File: src/rtl/sample_pacer.sv
// sample_pacer: reads I/Q byte pairs from the sample FIFO and releases one
// pair per programmable sample period as held 8-bit multipliers. It owns
// FIFO read sequencing and pair alignment, and it counts underrun periods.
module sample_pacer #(
    parameter logic [15:0] DEFAULT_DIV      = 16'd99,
    parameter logic [15:0] MIN_DIV          = 16'd4,
    parameter bit          HOLD_ON_UNDERRUN = 1'b0
) (
    input  logic       clk,
    input  logic       rst,
    input  logic       en,
    input  logic [7:0] cfg_data,
    input  logic       cfg_wr_lo,
    input  logic       cfg_wr_hi,
    input  logic       fifo_empty,
    input  logic [7:0] fifo_data,
    output logic       fifo_rd,
    output logic [7:0] sample_i,
    output logic [7:0] sample_q,
    output logic       sample_stb,
    input  logic       underrun_clr,
    output logic [7:0] underrun_cnt
);

    typedef enum logic [1:0] {
        F_IDLE   = 2'd0,
        F_CAP_I  = 2'd1,
        F_WAIT_Q = 2'd2,
        F_CAP_Q  = 2'd3
    } fetch_state_e;

    // Dividers below the minimum cannot sustain a 3-cycle pair fetch.
    function automatic logic [15:0] clamp_div(input logic [15:0] d);
        if (d < MIN_DIV) begin
            clamp_div = MIN_DIV;
        end else begin
            clamp_div = d;
        end
    endfunction

    // Saturating increment for the 8-bit underrun counter.
    function automatic logic [7:0] sat_inc8(input logic [7:0] v);
        if (v == 8'hFF) begin
            sat_inc8 = 8'hFF;
        end else begin
            sat_inc8 = v + 8'd1;
        end
    endfunction

    fetch_state_e state_q, state_d;
    logic [15:0]  cnt_q, cnt_d;
    logic [15:0]  shadow_q, shadow_d;
    logic [15:0]  div_active_q, div_active_d;
    logic [7:0]   i_stage_q, i_stage_d;
    logic [7:0]   next_i_q, next_i_d;
    logic [7:0]   next_q_q, next_q_d;
    logic         next_valid_q, next_valid_d;
    logic [7:0]   sample_i_q, sample_i_d;
    logic [7:0]   sample_q_q, sample_q_d;
    logic         stb_q, stb_d;
    logic [7:0]   urun_q, urun_d;
    logic         tick_s;
    logic         rd_s;
    logic         cap_pair_s;

    // A tick ends the current period; the counter only runs while enabled.
    assign tick_s = en && (cnt_q == div_active_q);

    // Reads are suppressed during reset so a held reset never drains the FIFO.
    assign fifo_rd = rd_s && !rst;

    assign sample_i     = sample_i_q;
    assign sample_q     = sample_q_q;
    assign sample_stb   = stb_q;
    assign underrun_cnt = urun_q;

    // Period counter, divider shadow bytes and the active divider reload.
    always_comb begin
        cnt_d        = cnt_q;
        shadow_d     = shadow_q;
        div_active_d = div_active_q;
        if (!en) begin
            cnt_d = 16'd0;
        end else if (tick_s) begin
            cnt_d = 16'd0;
        end else begin
            cnt_d = cnt_q + 16'd1;
        end
        if (cfg_wr_lo) begin
            shadow_d[7:0] = cfg_data;
        end else begin
            shadow_d[7:0] = shadow_q[7:0];
        end
        if (cfg_wr_hi) begin
            shadow_d[15:8] = cfg_data;
        end else begin
            shadow_d[15:8] = shadow_q[15:8];
        end
        // Reloading only at period boundaries keeps the running period intact.
        if (tick_s || !en) begin
            div_active_d = clamp_div(shadow_q);
        end else begin
            div_active_d = div_active_q;
        end
    end

    // Fetch FSM: reads I then Q; once started a pair always completes.
    always_comb begin
        state_d    = state_q;
        rd_s       = 1'b0;
        i_stage_d  = i_stage_q;
        cap_pair_s = 1'b0;
        case (state_q)
            F_IDLE: begin
                if (en && !next_valid_q && !fifo_empty) begin
                    rd_s    = 1'b1;
                    state_d = F_CAP_I;
                end else begin
                    state_d = F_IDLE;
                end
            end
            F_CAP_I: begin
                i_stage_d = fifo_data;
                if (!fifo_empty) begin
                    rd_s    = 1'b1;
                    state_d = F_CAP_Q;
                end else begin
                    state_d = F_WAIT_Q;
                end
            end
            F_WAIT_Q: begin
                if (!fifo_empty) begin
                    rd_s    = 1'b1;
                    state_d = F_CAP_Q;
                end else begin
                    state_d = F_WAIT_Q;
                end
            end
            F_CAP_Q: begin
                cap_pair_s = 1'b1;
                state_d    = F_IDLE;
            end
            default: begin
                state_d = F_IDLE;
            end
        endcase
    end

    // Staged pair, presented sample and underrun accounting on each tick.
    always_comb begin
        next_i_d     = next_i_q;
        next_q_d     = next_q_q;
        next_valid_d = next_valid_q;
        sample_i_d   = sample_i_q;
        sample_q_d   = sample_q_q;
        stb_d        = tick_s;
        urun_d       = urun_q;
        // A capture and a consuming tick never coincide: fetching only starts
        // while no pair is staged, so the staged flag is low during F_CAP_Q.
        if (cap_pair_s) begin
            next_i_d     = i_stage_q;
            next_q_d     = fifo_data;
            next_valid_d = 1'b1;
        end else if (tick_s && next_valid_q) begin
            next_valid_d = 1'b0;
        end else begin
            next_valid_d = next_valid_q;
        end
        if (tick_s && next_valid_q) begin
            sample_i_d = next_i_q;
            sample_q_d = next_q_q;
            urun_d     = underrun_clr ? 8'd0 : urun_q;
        end else if (tick_s) begin
            if (HOLD_ON_UNDERRUN == 1'b1) begin
                sample_i_d = sample_i_q;
                sample_q_d = sample_q_q;
            end else begin
                sample_i_d = 8'h00;
                sample_q_d = 8'h00;
            end
            // Clear first, then count this underrun.
            urun_d = sat_inc8(underrun_clr ? 8'd0 : urun_q);
        end else begin
            urun_d = underrun_clr ? 8'd0 : urun_q;
        end
    end

    // State registers with synchronous reset; a reset discards any partial pair.
    always_ff @(posedge clk) begin
        if (rst) begin
            state_q      <= F_IDLE;
            cnt_q        <= 16'd0;
            shadow_q     <= DEFAULT_DIV;
            div_active_q <= DEFAULT_DIV;
            i_stage_q    <= 8'h00;
            next_i_q     <= 8'h00;
            next_q_q     <= 8'h00;
            next_valid_q <= 1'b0;
            sample_i_q   <= 8'h00;
            sample_q_q   <= 8'h00;
            stb_q        <= 1'b0;
            urun_q       <= 8'h00;
        end else begin
            state_q      <= state_d;
            cnt_q        <= cnt_d;
            shadow_q     <= shadow_d;
            div_active_q <= div_active_d;
            i_stage_q    <= i_stage_d;
            next_i_q     <= next_i_d;
            next_q_q     <= next_q_d;
            next_valid_q <= next_valid_d;
            sample_i_q   <= sample_i_d;
            sample_q_q   <= sample_q_d;
            stb_q        <= stb_d;
            urun_q       <= urun_d;
        end
    end

endmodule

File: config.mk
export PLATFORM = asap7
export DESIGN_NAME = sample_pacer
export DESIGN_NICKNAME = d
export VERILOG_FILES = /design/src/rtl/sample_pacer.sv
export SDC_FILE = /design/constraint.sdc
export NUM_CORES = 1
export LEC_CHECK = 0
export ABC_AREA = 1
export BUFFER_PORTS_ARGS = -buffer_cell BUFx2_ASAP7_75t_R
export CAP_MARGIN = 15
export CORE_MARGIN = 0.5
export CORE_UTILIZATION = 30
export CORNER = TC
export CTS_BUF_LIST = BUFx2_ASAP7_75t_R BUFx4_ASAP7_75t_R BUFx8_ASAP7_75t_R
export DETAILED_ROUTE_END_ITERATION = 16
export GPL_TIMING_DRIVEN = 0
export HOLD_SLACK_MARGIN = 10.0
export PLACE_DENSITY = 0.54
export SETUP_SLACK_MARGIN = 10.0
export SLEW_MARGIN = 20
export SYNTH_ARGS = -nofsm -noshare
export SYNTH_HDL_FRONTEND = slang
export SYNTH_SLANG_ARGS = --single-unit
export TNS_END_PERCENT = 20
File: constraint.sdc
# times in ps, capacitances in fF
create_clock -name clk -period 660 [get_ports clk]
set_input_delay 198 -clock clk [delete_from_list [all_inputs] [get_ports clk]]
set_output_delay 198 -clock clk [all_outputs]
set_load 2 [all_outputs]
File: asap7_excerpts/config.mk
# Some lines of asap7/config.mk
# A value set with ?= is a default, which the design's own settings replace.
export DONT_USE_CELLS          = *x1p*_ASAP7* *xp*_ASAP7*
export DONT_USE_CELLS          += SDF* ICG*
export MIN_ROUTING_LAYER       ?= M2
export MIN_CLK_ROUTING_LAYER   ?= M4
export MAX_ROUTING_LAYER       ?= M7
File: asap7_excerpts/tech.lef
# Some lines of asap7/lef/asap7_tech_1x_201209.lef
LAYER M2
  TYPE ROUTING ;
  DIRECTION HORIZONTAL ;
  WIDTH 0.018 ;
  PITCH 0.045 0.036 ;
END M2
LAYER M3
  TYPE ROUTING ;
  DIRECTION VERTICAL ;
  PITCH 0.036 ;
  WIDTH 0.018 ;
END M3
LAYER M4
  TYPE ROUTING ;
  DIRECTION HORIZONTAL ;
  PITCH 0.048 ;
  WIDTH 0.024 ;
END M4
LAYER M5
  TYPE ROUTING ;
  DIRECTION VERTICAL ;
  PITCH 0.048 ;
  WIDTH 0.024 ;
END M5
LAYER M6
  TYPE ROUTING ;
  DIRECTION HORIZONTAL ;
  PITCH 0.064 ;
  WIDTH 0.032 ;
END M6
LAYER M7
  TYPE ROUTING ;
  DIRECTION VERTICAL ;
  PITCH 0.064 ;
  WIDTH 0.032 ;
  TYPE ROUTING ;
  DIRECTION VERTICAL ;
END M7
# Some lines of asap7/lef/asap7sc7p5t_28_R_1x_220121a.lef
SITE asap7sc7p5t
  CLASS CORE ;
  SIZE 0.054 BY 0.270 ;
END asap7sc7p5t
File: asap7_excerpts/setRC.tcl
# Some lines of asap7/setRC.tcl
# Resistance in kohm and capacitance in fF, per um of wire. Final timing uses extracted values instead.
set_layer_rc -layer M2 -resistance 4.62311E-02 -capacitance 1.84542E-01
set_layer_rc -layer M3 -resistance 3.63251E-02 -capacitance 1.53955E-01
set_layer_rc -layer M4 -resistance 2.03083E-02 -capacitance 1.89434E-01
set_layer_rc -layer M5 -resistance 1.93005E-02 -capacitance 1.71593E-01
set_layer_rc -layer M6 -resistance 1.18619E-02 -capacitance 1.76146E-01
set_layer_rc -layer M7 -resistance 1.25311E-02 -capacitance 1.47030E-01
set_wire_rc -signal -resistance 3.23151E-02 -capacitance 1.73323E-01
set_wire_rc -clock -resistance 5.13971E-02 -capacitance 1.44549E-01
File: asap7_excerpts/cells.lib
/* An excerpt, not the whole library; the values are those that the flow read. Cells: for some kinds
   of gate, the type with the most total area after synthesis of the first run. It also covers part
   of the worst setup path after synthesis of the first run. Delay tables are given for some arcs of
   that path. Of an arc's conditions, only those that set its delay on the path are kept. All files
   have the units and conditions of the first. Other cells, attributes and tables are omitted. */
/* asap7/lib/NLDM/asap7sc7p5t_AO_RVT_TT_nldm_211120.lib.gz */
library (asap7sc7p5t_AO_RVT_TT_nldm_211120) {
  delay_model : table_lookup;
  capacitive_load_unit (1,ff);
  leakage_power_unit : "1pW";
  time_unit : "1ps";
  voltage_unit : "1V";
  input_threshold_pct_fall : 50;
  input_threshold_pct_rise : 50;
  nom_temperature : 25;
  nom_voltage : 0.7;
  output_threshold_pct_fall : 50;
  output_threshold_pct_rise : 50;
  slew_lower_threshold_pct_fall : 10;
  slew_lower_threshold_pct_rise : 10;
  slew_upper_threshold_pct_fall : 90;
  slew_upper_threshold_pct_rise : 90;
  operating_conditions (PVT_0P7V_25C) {
    process : 1;
    temperature : 25;
    voltage : 0.7;
  }
  cell (AOI21x1_ASAP7_75t_R) {
    area : 0.11664;
    leakage_power () {
      value : 126.959;
    }
    pin (Y) {
      direction : output;
      function : "(!A1 * !B) + (!A2 * !B)";
    }
    pin (A1) {
      direction : input;
      capacitance : 1.11252;
    }
    pin (A2) {
      direction : input;
      capacitance : 0.963289;
    }
    pin (B) {
      direction : input;
      capacitance : 1.13437;
    }
  }
}
/* asap7/lib/NLDM/asap7sc7p5t_INVBUF_RVT_TT_nldm_220122.lib.gz */
library (asap7sc7p5t_INVBUF_RVT_TT_nldm_211120) {
  cell (INVx1_ASAP7_75t_R) {
    area : 0.04374;
    leakage_power () {
      value : 51.1588;
    }
    pin (Y) {
      direction : output;
      function : "!A";
    }
    pin (A) {
      direction : input;
      capacitance : 0.619928;
    }
  }
}
/* asap7/lib/NLDM/asap7sc7p5t_OA_RVT_TT_nldm_211120.lib.gz */
library (asap7sc7p5t_OA_RVT_TT_nldm_211120) {
  lu_table_template (delay_template_7x7_x1) {
    variable_1 : input_net_transition;
    variable_2 : total_output_net_capacitance;
  }
  cell (OA21x2_ASAP7_75t_R) {
    area : 0.10206;
    pin (Y) {
      direction : output;
      function : "(A1 * B) + (A2 * B)";
      timing () {
        related_pin : "B";
        timing_sense : positive_unate;
        timing_type : combinational;
        when : "(A1 * !A2)";
        cell_fall (delay_template_7x7_x1) {
          index_1 ("5, 10, 20, 40, 80, 160, 320");
          index_2 ("1.44, 2.88, 5.76, 11.52, 23.04, 46.08, 92.16");
          values ( \
            "16.9089, 19.8966, 25.0504, 34.6623, 53.4749, 90.9577, 165.795", \
            "18.7101, 21.695, 26.8477, 36.534, 55.3382, 92.8392, 167.642", \
            "22.3075, 25.2924, 30.4652, 40.0904, 58.9273, 96.4172, 171.268", \
            "28.3945, 31.4929, 36.7573, 46.3906, 65.257, 102.726, 177.593", \
            "36.7889, 40.1235, 45.6043, 55.4034, 74.2957, 111.751, 186.578", \
            "48.1863, 51.918, 57.7729, 67.7989, 86.6876, 124.128, 198.964", \
            "63.6884, 67.9923, 74.4557, 84.8882, 103.901, 141.344, 216.153" \
          );
        }
      }
    }
    pin (A1) {
      direction : input;
      capacitance : 0.554684;
    }
    pin (A2) {
      direction : input;
      capacitance : 0.584891;
    }
    pin (B) {
      direction : input;
      capacitance : 0.572654;
    }
  }
}
/* asap7/lib/NLDM/asap7sc7p5t_SEQ_RVT_TT_nldm_220123.lib */
library (asap7sc7p5t_SEQ_RVT_TT_nldm_220123) {
  cell (DFFHQNx1_ASAP7_75t_R) {
    area : 0.2916;
    leakage_power () {
      value : 229.737;
    }
    pin (QN) {
      direction : output;
      function : "IQN";
    }
    pin (CLK) {
      direction : input;
      capacitance : 0.474736;
    }
    pin (D) {
      direction : input;
      capacitance : 0.558822;
    }
    ff (IQN,IQNN) {
      clocked_on : "CLK";
      next_state : "!D";
    }
  }
}
/* asap7/lib/NLDM/asap7sc7p5t_SIMPLE_RVT_TT_nldm_211120.lib.gz */
library (asap7sc7p5t_SIMPLE_RVT_TT_nldm_211120) {
  lu_table_template (delay_template_7x7_x1) {
    variable_1 : input_net_transition;
    variable_2 : total_output_net_capacitance;
  }
  cell (NAND2x1_ASAP7_75t_R) {
    area : 0.08748;
    leakage_power () {
      value : 91.2355;
    }
    pin (Y) {
      direction : output;
      function : "(!A) + (!B)";
    }
    pin (A) {
      direction : input;
      capacitance : 0.990183;
    }
    pin (B) {
      direction : input;
      capacitance : 0.990331;
    }
  }
  cell (NOR2x1_ASAP7_75t_R) {
    area : 0.08748;
    leakage_power () {
      value : 82.0628;
    }
    pin (Y) {
      direction : output;
      function : "(!A * !B)";
      timing () {
        related_pin : "B";
        timing_sense : negative_unate;
        timing_type : combinational;
        cell_fall (delay_template_7x7_x1) {
          index_1 ("5, 10, 20, 40, 80, 160, 320");
          index_2 ("0.72, 1.44, 2.88, 5.76, 11.52, 23.04, 46.08");
          values ( \
            "7.43746, 9.9339, 14.7059, 24.0768, 42.7838, 80.1094, 154.764", \
            "9.06089, 11.5417, 16.4448, 25.7787, 44.5342, 81.8424, 156.466", \
            "11.6821, 14.8341, 19.867, 29.299, 48.0189, 85.2409, 159.968", \
            "15.2783, 19.5744, 26.2043, 36.3938, 55.0684, 92.5107, 166.811", \
            "20.1884, 25.9605, 35.1044, 48.7026, 69.7167, 107.044, 181.205", \
            "26.9752, 34.8514, 47.2917, 66.0905, 94.0984, 135.964, 210.14", \
            "36.3657, 47.0843, 63.6853, 89.4632, 127.108, 184.665, 268.804" \
          );
        }
      }
    }
    pin (A) {
      direction : input;
      capacitance : 1.00136;
    }
    pin (B) {
      direction : input;
      capacitance : 1.01718;
    }
  }
}
Word level (Yosys, flattened, before mapping):

Index checks and enable logic that the tools add are counted.

* word-level logic and storage cells: 54
* input bits: 23
* output and inout bits: 26
* bits in registers: 100

* order comparisons: 1
* reduce and logical (&&, ||, !) cells: 15
* bitwise operators: 1
* add/subtract/negate cells: 2
* mux-type cells: 17
* equality and inequality tests: 5

Operators with widths (count)
* $mux 8: 7
* $add 16x1->16 const B: 1
* $eq 16x16->1: 1
* $lt 16x3->1 const B: 1
* $mux 16: 1
* $add 8x1->8 const B: 1
* $eq 8x8->1 const B: 1
* $mux 1: 7
* $pmux 2 s3: 1
* $logic_and 1x1->1: 5
* $eq 2x2->1 const B: 2
* $logic_not 1->1: 4
* $reduce_bool 2->1: 2
* $reduce_or 3->1: 1
* $eq 2x1->1 const B: 1
* $logic_not 2->1: 1
* $pmux 1 s2: 1
* $reduce_or 2->1: 1
* $logic_or 1x1->1: 1
* $not 1->1: 1

Depth between registers and ports, before layout:

Gate-level depths: netlist of the first run.

* depth after elaboration: 6
* depth in mapped cells: 10
* mapped depth without buffers: 9

Worst setup path before layout of the first run:

Ideal clock, no wire load.

* path type: input -> output
* from: input rst
* to: output fifo_rd
* buffers on the path: 0
* cell stages on the path: 4
* arrival: 268.2 ps
* required time: 462.0 ps
* setup slack: 193.8 ps
* cells stage by stage: NOR2x1 OA21x2 AOI21x1 NOR2x1

* longest elaborated chain between the ends: 2

Ends and longest elaborated chain
* from (decl): RTL line 10 `input logic rst,`
* $logic_not 1->1: RTL line 70 `assign fifo_rd = rd_s && !rst;`
* $logic_and 1x1->1: RTL line 70
* to (decl): RTL line 17 `output logic fifo_rd,`

Every way passes these cells.

Final worst setup path of the first run:

Same ends and word-level chain as after synthesis.

Cells and area after synthesis of the first run, for the excerpt's cell types:

Cells by type
* DFFHQNx1: count 100, area of all instances 29.160 um^2
* AOI21x1: count 52, area of all instances 6.065 um^2
* NAND2x1: count 55, area of all instances 4.811 um^2
* NOR2x1: count 44, area of all instances 3.849 um^2
* INVx1: count 79, area of all instances 3.455 um^2
* OA21x2: count 24, area of all instances 2.449 um^2
* other types (26): count 209, area of all instances 25.034 um^2
* all cells: count 563, area of all instances 74.825 um^2

Slew, load and delay along the worst setup path after synthesis of the first run:

Ideal clock, no wire load.

* path type: input -> output
* input arrival: 198.0 ps

Arcs
* NOR2x1: pins A -> Y, transitions rise -> fall, input transition 0.0 ps, fanout 2, output load 1.53 fF, arc delay 9.9 ps
* OA21x2: pins B -> Y, transitions fall -> fall, input transition 23.9 ps, fanout 2, output load 1.69 fF, arc delay 24.0 ps
* AOI21x1: pins B -> Y, transitions fall -> rise, input transition 12.2 ps, fanout 2, output load 2.03 fF, arc delay 17.8 ps
* NOR2x1: pins B -> Y, transitions rise -> fall, input transition 26.5 ps, fanout 1, output load 2.00 fF, arc delay 18.5 ps

* arrival: 268.2 ps
* required time: 462.0 ps
* setup slack: 193.8 ps

==> summary.md, run 1 <==
| Metric | Value |
|---|---|
| Status | finished, final reports clean |
| Fmax | 1.924 GHz |
| CTS tree | built |
| Area leader, netlist | DFFHQNx1 |
| Dpl hpwl | approximately 1000 µm |
| Share of layout cells above drive strength 1 | approximately 31% |
| Worst-path clk slew | approximately 34 ps |
| Pwr dens | approximately 4000 nW/µm² |
| FF-to-FF End | cnt_q[8] |
| Total gr overflow | 0 |
| Hold WC Path Type | reg2reg |
| Post-DR wirelength/cell | around 1.7 µm |
| Number of global-route vias before repair | 4413 |
| Total number of H-tree levels | 3 |
| Antenna-violating nets left | 0 |
| FF+latch count, synth | 100 |
| Antenna diodes | 0 |
| Cells after Synth | 563 |
| Most frequent cells after synthesis | DFFHQNx1 (100), INVx1 (79), NAND2x1 (55), AOI21x1 (52), NOR2x1 (44) |
| Fin nets | between 600 and 700 |
| Critical Path Fanout Max | 4 |
| Post-synth ARST share | 0% |
| Post-CTS Setup Bufs | 0 |
| Maxcap violations | 0 |
| M4 Routed Length | ~53 µm |
| 1st-iter DRT viols | 73 |
| Arr. time, crit path | between 300 and 400 ps |
| P&R area growth vs syn | 12.00% |
| Period utilisation layout | 78.75% |
| Worst-Margin Slew | between 70 and 80 ps |
| Maximum vdd drop | roughly 1100 µV |
| Horiz. Die Dim | roughly 17 µm |
| Largest family of logic cells by synthesized area | simple AND/OR/NAND/NOR gates |
| Post-Route Setup TNS | 0 ps |
| GRT Overall Usage | approximately 5.9% |
| Top cells by area, synth | DFFHQNx1 (39%), AOI21x1 (8.1%), NAND2x1 (6.4%) |
| Mean Syn Cell Area | about 0.13 µm² |
| Critical path required time | 462 ps |
| Mapped cell area | about 75 µm² |
| Setup-failing EPs final | 0 |
| Total number of vias | about 4500 |
| Core Util, Final | between 30% and 40% |
| Yosys cell types | 32 |
| Most numerous cell in the Yosys netlist | DFFHQNx1 |
| Root buf cell | BUFx4 |
| CTS max path bufs | 2 |
| Core Region | 246.1 µm² |
| Post-synthesis xor/xnor area fraction | approximately 7.2% |
| Net count after synthesis | between 500 and 600 |
| I/O Pins | slightly below 50 |
| Crit. End Element | output pin |
| Post-synthesis adder-cell area fraction | 0% |
| R2r setup slk | 347 ps |
| Slew HR | 76.72% |
| Hold endpoint | next_i_q[5] |
| Reg2Reg Launch Point | cnt_q[0] |
| Startpoint class of the critical path | input port |
| Num CTS Buffers | 9 |
| Post-route design area | ~84 µm² |
| Yosys synthesis warning count | 1 |
| Main synth FF type | DFFHQNx1 |
| Drt first pass iters | 3 |
| Post-Place Cells | ~720 |
| Max Transition Viols Final | 0 |
| Placed cell areas | around 81 µm² |
| Simple logic cell fraction of the synthesized area | 24.73% |
| Clock Skews | 6.927 ps |
| Crit Path Category | in2out |
| Die Ht | around 17 µm |
| Min-delay src | next_i_q[5] |
| First-pass GRT wire length | ~2200 µm |
| Hold buffer count at cts | 0 |
| Leak | about 0.072 µW |
| Post-CTS Resized | 0 |
| Share of the synthesized area in the top cell type | 38.97% |
| Post-synthesis compound-gate area fraction | about a fifth |
| Hold Crit Depth | 1 |
| DRT M2 WL | ~600 µm |
| Row count | between 50 and 60 |
| Largest net degree at the start of global routing | 20 |
| Top Layer Used | M5 |
| Drt total wl | between 1000 and 1500 µm |
| PortBufs | between 40 and 50 |
| Clock sink count | 100 |
| Register area share after synthesis | about two fifths |
| RSZ-0062 raised after global routing | false |
| Fin. Hold Viols | 0 |
| Non-Filler Instances | 740 |
| R2r worst-path depth | 9 |
| Initial Utilization | about 30% |
| Full die area | roughly 280 µm² |
| DR WL M3 | around 600 µm |
| Final GP Congestion | 0.5262 |
| Fin crit period | 519.8 ps |
| Worst-skew pair later-pin latency | 70 ps |
| Drt via density | approximately 6 |
| DRC viols | 0 |
layer usage:
metal | global-route usage, % | up-vias
M6 | 0 | 0
M4 | 1.350 | 35
M5 | 1.626 | 0
M7 | 0 | -
M1 | - | 1913
M3 | 11.45 | 118
M2 | 14.49 | 2436
area by class of cell:
| cell class | instances | area, µm² |
|---|---|---|
| clock inverter | 7 | 1.400 |
| fill | 1145 | 162.3 |
| inverter | 81 | 3.601 |
| clock buffer | 9 | 0.9185 |
| buffer | 25 | 2.406 |
| tap | 116 | 3.383 |
| multi-input combinational | 357 | 39.66 |
| timing repair buffer | 45 | 3.281 |
| sequential | 100 | 29.16 |
through the flow:
step           hold slack [ps]  setup WS, ps  total power (µW)
2_1_floorplan            51.38         193.8             235.6
3_3_place_gp             53.02         142.3             242.6
3_5_place_dp             53.56         139.9             243.0
4_1_cts                  52.54         139.2             341.6
5_1_grt                  54.37         130.9             349.6
6_report                 51.77         140.2             339.2
flip-flops by register name, indices dropped and copies added, names as in the netlist:
signal	cells
state_q	2
i_stage_q	8
next_i_q	8
next_q_q	8
next_valid_q	1
sample_i	8
cnt_q	16
sample_q	8
underrun_cnt	8
div_active_q	16
shadow_q	16
sample_stb	1
logic make-up after synthesis:
family	count (synthesis)
AOI/OAI and AO/OA	145
xor gates and xnor gates	33
buffers and inverters	106
DFF	100
and+or+nand+nor	179
cells in the final DEF, fill, tap and decap left out, types with 16 or more instances in the layout:
cell      instances
NAND2x1          55
DFFHQNx1        100
AOI21x1          52
INVx1            79
AO21x1           31
OA21x2           24
OAI21x1          20
NOR2x1           44
NAND3x1          20
OA211x2          16
OR2x2            18
BUFx2            62
power breakdown:
group / total [µW] / internal (µW) / switching, µW
Combinational: 42.7 / 20.0 / 22.6
Clock: 105 / 32.8 / 71.7
Sequential: 192 / 186 / 6.39
Total: 339 / 238 / 101
critical path: stages:
cell and delay [ps]:
BUFx2 23, NOR2x1 20, OA21x2 26, AOI21x1 18
NOR2x1 13, BUFx2 22
worst max-delay path by stage:
stage | start | end | slack, ps | cells past startpoint
CTS | rst | fifo_rd | 139 | 6
detailed placement | rst | fifo_rd | 140 | 6
global placement | rst | fifo_rd | 142 | 6
finish | rst | fifo_rd | 140 | 6
floorplan | rst | fifo_rd | 194 | 4
global route | rst | fifo_rd | 131 | 6
Note: power is estimated with default switching activity, not from simulation.
==> run 2, diff against run 1 <==
Settings changed: ABC_AREA 1 to 0.
Clock period 660 ps to 490 ps, I/O delays scaled along.
==> run 2 against run 1 <==
- worst hold slack improved by 14 ps
- worst setup slack got worse by 80 ps
- die area fell by 14%
- clock power rose by 20%
- synthesized area fell by 15%
- clock-buffer cell count rose by 1
- register-to-register slack got worse by 230 ps
- combinational power fell by 8.4%
- power rose by 24%
- first-iteration DRC count rose by 37%
- flip-flop and latch count did not move
- largest cell class unchanged
==> summary.md, run 2 <==
| Metric | Value |
|---|---|
| Initial Utilization | 30.64% (+0.24 points) |
| Yosys cell types | 26 (-19%) |
| Slowest CP cell | OR3x1 |
| Pwr dens | 5847 nW/µm² (+44%) |
| P_int | 314.1 µW (+32%) |
| Crit path max-delay family | buffers and inverters |
| Antenna-violating nets left | 0 (unchanged) |
| Critical path required time | 343 ps (-119 ps) |
| Hold WC Path Type | reg2reg |
| Yosys synthesis warning count | 1 (unchanged) |
| Max Transition Viols Final | 0 (unchanged) |
| DRC viols | 0 (unchanged) |
| CP peak stage delay | 42 ps (+16 ps) |
| Slew HR | 78.88% (+2.2 points) |
| CTS tree | built |
| Commonest non-fill, non-tap cells in the layout | DFFHQNx1 (100), NAND2x1 (83), BUFx2 (71), INVx1 (57), OA211x2 (52) |
| Worst-Margin Slew | 67.59 ps (-6.896 ps) |
| Fin nets | 558 (-13%) |
| Post-Place Cells | 630 (-13%) |
| Critical Path Fanout Max | 10 (+6) |
| Net count after synthesis | 499 (-15%) |
| Post-CTS Setup Bufs | 0 (unchanged) |
| Antenna diodes | 0 (unchanged) |
| Mapped cell area | 63.70 µm² (-15%) |
| Post-DR wirelength/cell | 1.741 µm (about the same) |
| Arr. time, crit path | 283 ps (-39 ps) |
| Mean Syn Cell Area | 0.1338 µm² (+0.69%) |
| Sequential cell area | 29.16 µm² (unchanged) |
| 1st-iter DRT viols | 100 (+37%) |
| Leak | 0.06355 µW (-11%) |
| Status | finished, final reports clean |
| Post-Route Setup TNS | 0 ps (unchanged) |
| Non-Filler Instances | 646 (-13%) |
| Fmax | 2.327 GHz |
| P&R area growth vs syn | 13.09% |
| Filler instances | 1022 (-11%) |
| Horiz. Die Dim | 15.57 µm (-7.3%) |
| Post-CTS Resized | 0 (unchanged) |
| Top cells by area, synth | DFFHQNx1 (46%), NAND2x1 (11%), OA211x2 (9.5%) |
| Crit. End Element | output pin |
| I/O Pins | 49 (unchanged) |
| Total gr overflow | 0 (unchanged) |
| Most common library cell in the layout ignoring fill and taps | DFFHQNx1 |
| Buf+Inv Stages, Crit Path | 3 (+1) |
| Maximum vdd drop | 1781 µV (+61%) |
| Most numerous cell in the Yosys netlist | DFFHQNx1 |
| Period utilisation layout | about 88% |
| Row count | 53 (-8.6%) |
| Clock sink count | 100 (unchanged) |
| Main synth FF type | DFFHQNx1 |
| Maxcap violations | 0 (unchanged) |
| Share of the synthesized area in the top cell type | 45.78% (+6.8 points) |
| Dpl hpwl | 875.2 µm (-16%) |
| CP cell instances | BUFx2 -> BUFx2 -> OR3x1 -> NOR2x1 -> BUFx2 |
| Number of global-route vias before repair | 3961 (-10%) |
| Seq pwr share | 60.8% (+4.2 points) |
| Fin crit period | between 400 and 500 ps |
| Startpoint class of the critical path | input port |
| FF+latch count, synth | 100 (unchanged) |
| Register area share after synthesis | 45.78% (+6.8 points) |
| Hold buffer count at cts | 0 (unchanged) |
| Switching Power | 107.1 µW (+6.3%) |
| Cells after Synth | 476 (-15%) |
| Die Ht | 15.57 µm (-7.3%) |
| Final GP Congestion | 0.5512 (+4.8%) |
| Worst-skew pair later-pin latency | 67 ps (-4 ps) |
| Drt via density | 6.263 (+2.9%) |
| Total number of vias | 4046 (-10%) |
| RSZ-0062 raised after global routing | false |
| Fin. Hold Viols | 0 (unchanged) |
| Share of layout cells above drive strength 1 | 34.63% (+3.9 points) |
| Clock Skews | 5.347 ps (-1.580 ps) |
| Crit Path Category | in2out |
| Worst-path clk slew | 29 ps (-5 ps) |
| Setup-failing EPs final | 0 (unchanged) |
| Area leader, netlist | DFFHQNx1 |
| Top flop regs | cnt_q: 16 flops, div_active_q: 16 flops, shadow_q: 16 flops |
| CTS max path bufs | 2 (unchanged) |
| Clock power frac | 29.9% (-0.9 points) |
| First-pass GRT wire length | 1831 µm (-15%) |
| PortBufs | 48 (+6.7%) |
| Core Region | 207.9 µm² (-16%) |
| Largest net degree at the start of global routing | 17 (-15%) |
| Full die area | 242.5 µm² (-14%) |
| Total number of H-tree levels | 3 (unchanged) |
| Most frequent cells after synthesis | DFFHQNx1 (100), NAND2x1 (83), INVx1 (57), OA211x2 (52), OR3x1 (30) |
| Combinational share of power | 9.3% (-3.3 points) |
| Drt first pass iters | 4 (+1) |
| Root buf cell | BUFx4 |
| GRT Overall Usage | 5.857% (-0.061 points) |
| Top cell by count, worst path | BUFx2 |
| Sw Ratio | 25.42% (-4.3 points) |
| Post-synth ARST share | 0% (unchanged) |
| Overall power | 421.2 µW (+24%) |
| Num CTS Buffers | 9 (unchanged) |
| Footprint of the multi-input gates | 29.87 µm² (-25%) |
| Drt total wl | 1125 µm (-13%) |
==> run 2: per-stage QoR <==
stage                     setup WS [ps]  cell area [µm²]  utilization (%)  hold WS (ps)
after global routing              53.30            72.04            34.66         69.03
final                             60.34            72.04            34.66         65.95
after CTS                         58.94            72.04            34.66         66.31
after floorplan                   114.4            63.70                -         64.78
after detailed placement          59.66            70.29            33.82         66.83
after global placement            60.32            70.29            33.82         66.40
==> run 2: routing by layer <==
layer  wire length [µm]  up-vias  GRT usage (%)
M1                    -     1700              -
M2                  489     2190          12.96
M3                  543      126          11.81
M4                   58       30          2.007
M5                   33        0          1.712
M6                    0        0              0
M7                    0        -              0
==> run 2: kinds of logic (layout without fill, tap and decap cells) <==
kind of cell	after synthesis	in the layout	share of synthesized area, %
and+or+nand+nor	175	175	24.63
DFF	100	100	45.78
AOI/OAI and AO/OA	95	95	16.96
buffers and inverters	85	149	7.324
xor gates and xnor gates	21	21	5.310
==> run 2: cell type report <==
type                       instances  share of cell area [%]
clock inverter                     6                  0.9107
inverter                          57                   3.461
multi-input combinational        291                   41.47
buffer                            28                   3.016
clock buffer                      10                   1.518
timing repair buffer              48                   4.857
sequential                       100                   40.48
tap                              106                   4.291
==> run 2: path summary, 6_finish.rpt <==
path / start / to / slack (ps) / depth (start not counted)
max: rst / fifo_rd / 60 / 5
min: next_i_q[0] / sample_i[0] / 66 / 2
max reg2reg: cnt_q[3] / sample_i[6] / 120 / 8
min reg2reg: next_i_q[0] / sample_i[0] / 66 / 2
==> run 2: worst min-delay path, stage by stage, from the launching register on <==
cell	delay [ps]
DFFHQNx1	55
OR3x1	19
AOI21x1	9
==> run 2: power groups by stage <==
stage          clock, µW  sequential, µW  combinational, µW
2_1_floorplan          0             266               31.1
3_3_place_gp           0             267               39.0
3_5_place_dp           0             267               39.2
4_1_cts              129             256               39.4
5_1_grt              136             257               41.4
6_report             126             256               39.1
